`config.mk`:
```
export PLATFORM = ihp-sg13g2
export DESIGN_NAME = addorsub_mux2_reg
export DESIGN_NICKNAME = d
export VERILOG_FILES = /design/src/rtl/cordic_pkg.sv /design/src/rtl/addorsub_mux2_core.sv /design/src/rtl/addorsub_mux2_reg.sv
export SDC_FILE = /design/constraint.sdc
export NUM_CORES = 1
export LEC_CHECK = 0
export ABC_AREA = 1
export BUFFER_PORTS_ARGS = -buffer_cell sg13g2_buf_2
export CAP_MARGIN = 20
export CORE_AREA = 18 18 81 84
export DETAILED_ROUTE_END_ITERATION = 16
export DIE_AREA = 0 0 99 102
export HOLD_SLACK_MARGIN = 0.02
export PLACE_DENSITY = 0.54
export SYNTH_ARGS = -nofsm -noshare
export SYNTH_HDL_FRONTEND = slang
export SYNTH_SLANG_ARGS = --single-unit
export TNS_END_PERCENT = 10
```
`constraint.sdc`:
```
create_clock -name clk -period 1.72 [get_ports clk]
set_input_delay 0.516 -clock clk [delete_from_list [all_inputs] [get_ports clk]]
set_output_delay 0.516 -clock clk [all_outputs]
set_load 0.005 [all_outputs]
```
`src/rtl/cordic_pkg.sv`:
```
// Shared CORDIC datapath types: default sample width, signed sample type and
// the add/sub select encodings driven by the rotation-direction sign bit.
package cordic_pkg;

  localparam int DATA_W = 8;

  typedef logic signed [DATA_W-1:0] data_t;

  localparam logic SEL_ADD = 1'b0;
  localparam logic SEL_SUB = 1'b1;

endpackage

```
`src/rtl/addorsub_mux2_core.sv`:
```
// Purpose: combinational 2:1 select between add-path and subtract-path values.
// Latency: 0 cycles (pure combinational).
// Backpressure: none; follows its inputs every cycle.
module addorsub_mux2_core #(
  parameter int DATA_W = cordic_pkg::DATA_W
) (
  input  logic [DATA_W-1:0] d0_i,
  input  logic [DATA_W-1:0] d1_i,
  input  logic              sel_i,
  output logic [DATA_W-1:0] y_o
);
  import cordic_pkg::*;

  assign y_o = (sel_i == SEL_SUB) ? d1_i : d0_i;

endmodule

```
`src/rtl/addorsub_mux2_reg.sv`:
```
// Purpose: registered add/sub select feeding the next CORDIC stage, with valid flag.
// Latency: 1 cycle from in_valid to out_valid; y_output holds when idle.
// Backpressure: none; accepts a sample every cycle.
module addorsub_mux2_reg #(
  parameter int                 DATA_W    = cordic_pkg::DATA_W,
  parameter logic [DATA_W-1:0]  RESET_VAL = '0
) (
  input  logic                     clk,
  input  logic                     rst,
  input  logic [DATA_W-1:0]        d0_in,
  input  logic [DATA_W-1:0]        d1_in,
  input  logic                     sel_in,
  input  logic                     in_valid,
  output logic signed [DATA_W-1:0] y_output,
  output logic                     out_valid
);
  import cordic_pkg::*;

  logic [DATA_W-1:0] sel_y;
  logic [DATA_W-1:0] y_d, y_q;
  logic              vld_d, vld_q;

  addorsub_mux2_core #(
    .DATA_W (DATA_W)
  ) u_core (
    .d0_i  (d0_in),
    .d1_i  (d1_in),
    .sel_i (sel_in),
    .y_o   (sel_y)
  );

  // Idle cycles keep the last result so the next stage can sample it late.
  always_comb begin
    y_d   = y_q;
    vld_d = 1'b0;
    if (in_valid) begin
      y_d   = sel_y;
      vld_d = 1'b1;
    end
  end

  always_ff @(posedge clk) begin
    if (rst) begin
      y_q   <= RESET_VAL;
      vld_q <= 1'b0;
    end else begin
      y_q   <= y_d;
      vld_q <= vld_d;
    end
  end

  assign y_output  = $signed(y_q);
  assign out_valid = vld_q;

  a_sel_known : assert property (@(posedge clk) disable iff (rst)
                                 in_valid |-> !$isunknown(sel_in))
    else $error("sel_in unknown while in_valid is high");

endmodule

```
Word-level counts from Yosys, hierarchy flattened
Cells that the tools add are included.
W data, S select, Z words.
{ "totals": {"ff_bits": 9, "inputBits": 20, "out_inout_bits": 9, "word_cells": 4} }
{ "classes": {"muxes": 2} }
{ "op_table": {"columns": ["cell", "count"], "rows": [
  ["$mux W8", 1],
  ["$mux W1", 1]
]} }

Depth between registers and ports, before layout
Gate-level depths: netlist (run 1).
{ "logic_depth": {"ltp_word": 1, "mapped_depth": 5, "ltp_nobuf": 4} }

By module
From an unflattened synthesis (run 1), not the netlist that was laid out.
{ "hier_totals": {"hier_cells": 88, "area_unflattened_um2": 1246.5} }
{ "modules_own_cells": {"columns": ["module", "instances", "cells_each", "area_per_inst_um2", "seq_area_each_um2"], "rows": [
  ["addorsub_mux2_reg", 1, 62, 934.4, 440.9],
  ["addorsub_mux2_core", 1, 26, 312.1, 0.0]
]} }

Worst setup path after synthesis (run 1)
Ideal clock, no wire load.
{ "synth_timing": {"path_type": "input port to flip-flop", "from": "input port in_valid", "to": "register y_q[7] (netlist: y_output[7])", "setup_time_ns": 0.117, "t_arrival_ns": 0.781, "required_time_ns": 1.603, "setup_slack_ns": 0.822, "cell_stages": 5, "path_buffers": 2, "cell_sequence": "buf_16 > buf_16 > nor2_2 > nor2_2 > nor2b_1"} }
{ "synth_rtl": {"columns": ["element", "line_no", "text"], "rows": [
  ["start, declared", "addorsub_mux2_reg.sv:13", "input logic in_valid,"],
  ["end signal, assigned", "addorsub_mux2_reg.sv:47", "y_q <= y_d;"],
  ["end, declared", "addorsub_mux2_reg.sv:20", "logic [DATA_W-1:0] y_d, y_q;"]
]} }

Final worst setup path (run 1)
{ "layout_timing": {"from": "register y_q[7] (netlist: y_output[7])", "to": "output port y_output[7]"} }
{ "layout_rtl": {"columns": ["element", "line_no", "text"], "rows": [
  ["end, declared", "addorsub_mux2_reg.sv:14", "output logic signed [DATA_W-1:0] y_output,"]
]} }
No word-level cell between the ends.

==> results of run 1 <==
[layer usage]
metal   global-route usage  vias up  share of wire
Metal5                   0        -              0
Metal3              0.0531        4           0.42
Metal1                   -      292              -
Metal2              0.0851      203           0.57
Metal4                   0        0         0.0066
[synth_stat cells]
cell type,count,share of area
buf_16,2,0.087
buf_8,2,0.045
dfrbpq_1,9,0.42
inv_4,1,0.010
nand2_1,24,0.17
nor2_1,14,0.097
nor2_2,2,0.021
nor2b_1,17,0.15
tiehi,1,0.0069
[through the flow]
step                      setup slack, ps  instance area (µm²)  power [W]
after floorplan                       822                 1110   0.000352
after global placement                621                 1250   0.000371
after detailed placement              596                 1250   0.000371
after CTS                             748                 1280   0.000455
after global routing                  710                 1280   0.000474
final                                 760                 1280   0.000450
[cell type report]
class	instances	area (µm²)	area share
clock buffer	3	27.2	0.0212
clock inverter	1	5.44	0.00424
sequential	9	441	0.343
inverter	1	10.9	0.00847
timing repair buffer	32	283	0.220
multi-input combinational	57	452	0.352
tie	9	65.3	0.0508
[cell usage in the layout, fill, tap and decap left out, drive strengths merged]
cell	n
nor2	16
buf	35
tiehi	9
nand2	24
dfrbpq	9
inv	2
nor2b	17
[worst max-delay path by stage]
stage	from	endpoint	slack [ps]
6_report	y_output[7]$_SDFFE_PP0P_	y_output[7]	760
3_3_place_gp	sel_in	y_output[1]$_SDFFE_PP0P_	620
4_1_cts	y_output[7]$_SDFFE_PP0P_	y_output[7]	750
5_1_grt	y_output[3]$_SDFFE_PP0P_	y_output[3]	710
2_1_floorplan	in_valid	y_output[7]$_SDFFE_PP0P_	820
3_5_place_dp	sel_in	y_output[1]$_SDFFE_PP0P_	600
[cell families (layout without fill, tap and decap cells)]
group / Yosys count / after routing / synth area share
other: 1 / 9 / 0.00692
and+or+nand+nor: 57 / 57 / 0.431
buffers and inverters: 5 / 37 / 0.142
DFF: 9 / 9 / 0.420
[power by group through the flow]
stage	Clock, W	Sequential, W	Combinational [W]
floorplan	0	0.000305	0.0000469
global placement	0	0.000305	0.0000662
detailed placement	0	0.000305	0.0000660
CTS	0.0000885	0.000301	0.0000664
global route	0.0000979	0.000301	0.0000752
finish	0.0000838	0.000301	0.0000654
[sequential cells by signal, summed over array words and instances, names as in the netlist]
| name | count |
|---|---|
| y_output | 8 |
| out_valid | 1 |
==> flow_summary.ini, run 1 <==
[routing]
metal3_wirelength_um = 898
drt_iter0_drc = 17
vias = 499
viasPerCell = 4.46
wl_per_cell_um = 19.1
firstDrtPassIters = 3
wirelength_mm = 2.14
wl_metal4_um = 14
drc = 0
antenna_left = 0
wl_metal2_mm = 1.22

[hold_path]
hold_path.class = reg2reg
hold_start = y_output[6]$_SDFFE_PP0P_
holdPathStages = 3
hold_end = y_output[6]$_SDFFE_PP0P_

[pwr]
internal_power_w = 0.000370
swShare = 0.178
p_leak_nw = 171
clkPwrFrac = 0.186
power_density_nw_per_um2 = 350
ir_worst_vdd_mv = 2.10
p_seq_frac = 0.668
p_switching_w = 0.0000800
p_comb_frac = 0.145

[timing]
fin_crit_sh = 0.558
hold_viol_final = 0
fin_crit_ps = 960
fmax_mhz = 1040
setup_viol = 0
maxSlewViolCount = 0
hold_slack_ps = 371
worst_pin_slew_ps = 160
relSlewSlack = 0.936
drv_fanout = 0
rsz0062_at_grt = no
tns_ps = 0
skew_ps = 0

[status]
outcome = completed

[critical_path]
start_kind = flop
worst_setup_path_end_kind = output port
crit_fanout = 2
crit_type = reg2out
crit_slowest_cell = dfrbpq_1
r2r-start = y_output[4]$_SDFFE_PP0P_
critical_path_buf_inv_count = 1
path_cells = buf_2
timing.rr.end = y_output[4]$_SDFFE_PP0P_
path_depth = 1
crit_family = flip-flops
crit_arrival_ps = 440
rrSetupSlack_ps = 1220
reg2reg_depth = 3
critPathRequiredTime_ps = 1200
max_stage_delay_ps = 200

[global_route]
grt.total_usage = 0.0338
grt_max_degree = 9
grt_pass1_vias = 594
grt-ovfl-total = 0
grt_first_pass_wirelength_mm = 3.59
antenna_found_initial = 0

[finish]
antennaDiodeCount = 0
fin_nets = 133
fin_cells = 112
fin_util = 0.320
areaGrowthSynthToFinish_pct = 22.5
layout-drive-gt1-share = 0.304
nFillCells = 294

[floorplan]
start_util = 0.262
core_um2 = 4010
die_w_um = 99
tap_cells = 0
io_pins = 29
dieArea_um2 = 10100
rows = 17
die_y_um = 102

[clocking]
cts_sinks = 9
cts_resized = 0
clk_pin_slew_ps = 60
cts-root-buf = buf_2
cts_setup_buffers = 0
cts_made_buffers = 3
cts_buffer_depth = 2
cts-htree-levels = 1
cts_hold_buf = 0
insertion_delay_ps = 160
cts_tree = built

[logic_synthesis]
syn_area_um2 = 1050
syn_inst = 72
seq_area_frac_synth = 0.420
syn-mean-instance-area_um2 = 14.6
yosys_warnings = 1
ys_seq_elements = 9
synth_cell_type_count = 9

[run]
drv_cap = 0

[placement]
port_buffers = 28
placed_cells = 108
hpwlAfterDp_mm = 1.80
place_congestion = 0.558
Power figures use the tool's default switching activity.
==> inputs of run 2 (changes only) <==
==> constraint.sdc (replaced) <==
create_clock -name clk -period 0.9 [get_ports clk]
set_input_delay 0.27 -clock clk [delete_from_list [all_inputs] [get_ports clk]]
set_output_delay 0.27 -clock clk [all_outputs]
set_load 0.005 [all_outputs]
==> run 2 against run 1 <==
Hold slack got worse by 74 ps; register-to-register slack got worse by 810 ps; power increased by 90%; clock power increased by 85%; combinational power increased by 91%; critical path type unchanged; critical endpoint unchanged.
==> flow_summary.ini, run 2 (synthesized netlist as in run 1, its figures left out) <==
[timing]
fin_crit_ps = 725
skew_ps = 0
drv_fanout = 0
fin_crit_sh = 0.805
worst_pin_slew_ps = 91.5
rsz0062_at_grt = no
maxSlewViolCount = 0
fmax_mhz = 1380
setup_viol = 0
relSlewSlack = 0.963
hold_viol_final = 0
tns_ps = 0
worst_slack_ps = 175

[routing]
viasPerCell = 4.26
drc = 0
wl_per_cell_um = 18.3
antenna_left = 0
wirelength_mm = 2.07
firstDrtPassIters = 2
vias = 481
drt_iter0_drc = 19

[pwr]
p_comb_frac = 0.146
ir_worst_vdd_mv = 3.69
swShare = 0.173
clkPwrFrac = 0.181
power_density_nw_per_um2 = 661
p_seq_frac = 0.672
p_switching_w = 0.000148
internal_power_w = 0.000708
p_leak_nw = 171

[finish]
layout-drive-gt1-share = 0.310
areaGrowthSynthToFinish_pct = 23.4
layout_common_cells = buf_2, nand2_1, nor2b_1
regArea_um2 = 441
design_area_um2 = 1290
fin_util = 0.323
nFillCells = 294
multi_input_area_um2 = 452
antennaDiodeCount = 0
largest_reg_flops = 8
mostFrequentLayoutCell = buf_2
fin_nets = 134

[status]
outcome = completed

[floorplan]
start_util = 0.262
io_pins = 29
tap_cells = 0
die_y_um = 102
die_w_um = 99
rows = 17
dieArea_um2 = 10100
core_um2 = 4010

[clocking]
cts-root-buf = buf_2
cts_setup_buffers = 0
clk_pin_slew_ps = 60
insertion_delay_ps = 150
cts_sinks = 9
cts_made_buffers = 3
cts_tree = built
cts_resized = 0
cts_hold_buf = 0
cts-htree-levels = 1
cts_buffer_depth = 2

[critical_path]
crit_family = flip-flops
crit_slowest_cell = dfrbpq_1
rrSetupSlack_ps = 410
crit_arrival_ps = 450
crit_fanout = 2
start_kind = flop
critPathRequiredTime_ps = 630
crit_type = reg2out
critical_path_buf_inv_count = 1
worst_setup_path_end_kind = output port
path_cells = buf_2
max_stage_delay_ps = 210

[global_route]
grt.total_usage = 0.0310
grt_max_degree = 9
grt_pass1_vias = 529
antenna_found_initial = 0
grt-ovfl-total = 0
grt_first_pass_wirelength_mm = 3.24

[hold_path]
hold_path.class = in2reg

[placement]
hpwlAfterDp_mm = 1.71
dpl_cell_area_um2 = 1260
port_buffers = 28
post-place-ws_ps = 97.8
place_congestion = 0.518

[run]
drv_cap = 0
==> run 2: cell types whose count changed in the layout (fill, tap and decap cells not counted) <==
cell,delta
buf_2,+1
==> run 2: per-layer routing <==
layer	up-vias	wire length [µm]	global-route usage
Metal5	-	0	0
Metal1	292	-	-
Metal2	189	1210	0.0823
Metal3	0	865	0.0453
Metal4	0	0	0
==> run 2: final timing paths <==
path / endpoint / cells past startpoint / from
setup reg to reg: y_output[4]$_SDFFE_PP0P_ / 3 / y_output[4]$_SDFFE_PP0P_
setup / recovery: y_output[7] / 1 / y_output[7]$_SDFFE_PP0P_
hold / removal: out_valid$_SDFF_PP0_ / 2 / rst
hold reg to reg: y_output[1]$_SDFFE_PP0P_ / 3 / y_output[1]$_SDFFE_PP0P_
==> run 2: metrics by stage <==
| stage | total power, W | hold slack (ps) | instances |
|---|---|---|---|
| detailed placement | 0.000711 | 352 | 109 |
| floorplan | 0.000673 | 344 | 80 |
| global route | 0.000906 | 298 | 113 |
| finish | 0.000855 | 297 | 113 |
| global placement | 0.000710 | 352 | 109 |
| CTS | 0.000868 | 296 | 113 |
==> run 2: layout make-up <==
type                            instances  area share
Clock buffer                            3      0.0210
Clock inverter                          1     0.00421
Inverter                                1     0.00842
Multi-Input combinational cell         57       0.349
Sequential cell                         9       0.341
Tie cell                                9      0.0505
Timing Repair Buffer                   33       0.226
==> run 2: power groups by stage <==
stage	logic (W)	clock network [W]	registers (W)
global placement	0.000126	0	0.000583
detailed placement	0.000127	0	0.000584
floorplan	0.0000897	0	0.000583
CTS	0.000128	0.000165	0.000575
global route	0.000143	0.000188	0.000575
finish	0.000125	0.000155	0.000575
==> inputs of run 3 (changes only) <==
==> constraint.sdc (replaced) <==
create_clock -name clk -period 0.8 [get_ports clk]
set_input_delay 0.24 -clock clk [delete_from_list [all_inputs] [get_ports clk]]
set_output_delay 0.24 -clock clk [all_outputs]
set_load 0.005 [all_outputs]
==> run 3 against run 2 <==
Clock-buffer cell count unchanged; largest cell class unchanged; critical path depth unchanged; first-iteration DRC count down 47%; highest routed layer unchanged; die area unchanged; global-route usage down 0.063 points; flip-flop and latch count unchanged; via count up 2.3%; routed wire length down 0.96%; non-clock buffer count down 1; register-to-register slack worse by 110 ps; clock power up 17%; design area up 0.70%.
==> flow_summary.ini, run 3 (synthesized netlist as in run 1, its figures left out) <==
[clocking]
cts_hold_buf = 0
cts-htree-levels = 1
insertion_delay_ps = 160
cts_sinks = 9
cts_setup_buffers = 0
cts_made_buffers = 3
cts_resized = 0
cts_tree = built
clk_pin_slew_ps = 60
cts_buffer_depth = 2
cts-root-buf = buf_2

[routing]
viasPerCell = 4.39
wl_metal4_um = 0
drt_iter0_drc = 10
vias = 492
wl_per_cell_um = 18.3
wl_metal2_mm = 1.16
drc = 0
firstDrtPassIters = 4
antenna_left = 0
wirelength_mm = 2.05
metal3_wirelength_um = 897

[finish]
layout_common_cells = buf_2, nand2_1, nor2b_1
antennaDiodeCount = 0
mostFrequentLayoutCell = buf_2
fin_nets = 133
layout-drive-gt1-share = 0.321
largest_reg_flops = 8
design_area_um2 = 1300
fin_util = 0.325
areaGrowthSynthToFinish_pct = 24.2

[global_route]
busiest_layer = Metal2
grt_pass1_vias = 518
grt-ovfl-total = 0
antenna_found_initial = 0
grt_use_metal3 = 0.0465
grt_first_pass_wirelength_mm = 3.21
grt_max_degree = 9
metal2_usage = 0.0780
grt.total_usage = 0.0304
use_metal4 = 0

[run]
drv_cap = 0

[critical_path]
path_cells = buf_2
worst_setup_path_end_kind = output port
crit_type = reg2out
critPathRequiredTime_ps = 560
rrSetupSlack_ps = 300
start_kind = flop
crit_fanout = 2
crit_arrival_ps = 450
crit_family = flip-flops
critical_path_buf_inv_count = 1
crit_slowest_cell = dfrbpq_1
max_stage_delay_ps = 210

[timing]
worst_pin_slew_ps = 94.3
maxSlewViolCount = 0
drv_fanout = 0
fin_crit_sh = 0.865
worst_slack_ps = 108
skew_ps = 0
fmax_mhz = 1440
hold_viol_final = 0
tns_ps = 0
fin_crit_ps = 692
setup_viol = 0
rsz0062_at_grt = no
relSlewSlack = 0.962

[pwr]
p_switching_w = 0.000173
p_leak_nw = 171
swShare = 0.178
p_seq_frac = 0.664
power_density_nw_per_um2 = 746
clkPwrFrac = 0.187
internal_power_w = 0.000799
p_comb_frac = 0.149
ir_worst_vdd_mv = 1.89

[floorplan]
tap_cells = 0
io_pins = 29
dieArea_um2 = 10100
die_y_um = 102
rows = 17
die_w_um = 99
start_util = 0.262
core_um2 = 4010

[status]
outcome = completed

[placement]
dpl_cell_area_um2 = 1270
post-place-ws_ps = 58.9
place_congestion = 0.531
hpwlAfterDp_mm = 1.69
port_buffers = 28

[hold_path]
hold_path.class = in2reg
-- run 3: layout make-up --
class | count | area, µm²
clock buffer | 3 | 27.2
timing repair buffer | 32 | 301
sequential | 9 | 441
multi-input combinational | 57 | 452
clock inverter | 1 | 5.44
tie | 9 | 65.3
fill | 291 | 2710
inverter | 1 | 10.9
-- run 3: power groups by stage --
stage	clock network [W]	logic [W]	registers (W)
final	0.000182	0.000145	0.000646
after CTS	0.000191	0.000148	0.000646
after floorplan	0	0.000101	0.000656
after global routing	0.000207	0.000164	0.000647
after global placement	0	0.000146	0.000656
after detailed placement	0	0.000147	0.000656
-- run 3: worst paths after layout --
path / startpoint / end / cells after the start
setup / recovery: y_output[7]$_SDFFE_PP0P_ / y_output[7] / 1
hold / removal: rst / out_valid$_SDFF_PP0_ / 2
setup reg to reg: y_output[2]$_SDFFE_PP0P_ / y_output[2]$_SDFFE_PP0P_ / 3
hold reg to reg: y_output[0]$_SDFFE_PP0P_ / y_output[0]$_SDFFE_PP0P_ / 3
-- run 3: metrics by stage --
step	hold WS, ps	cells	power (W)
final	263	112	0.000972
after global routing	265	112	0.00102
after CTS	261	112	0.000984
after detailed placement	351	108	0.000803
after global placement	350	108	0.000802
after floorplan	344	80	0.000757
-- run 3: metal layers --
metal   vias up  part of all wire
Metal2      202              0.56
Metal1      290                 -
Metal5        -                 0
Metal4        0                 0
Metal3        0              0.44
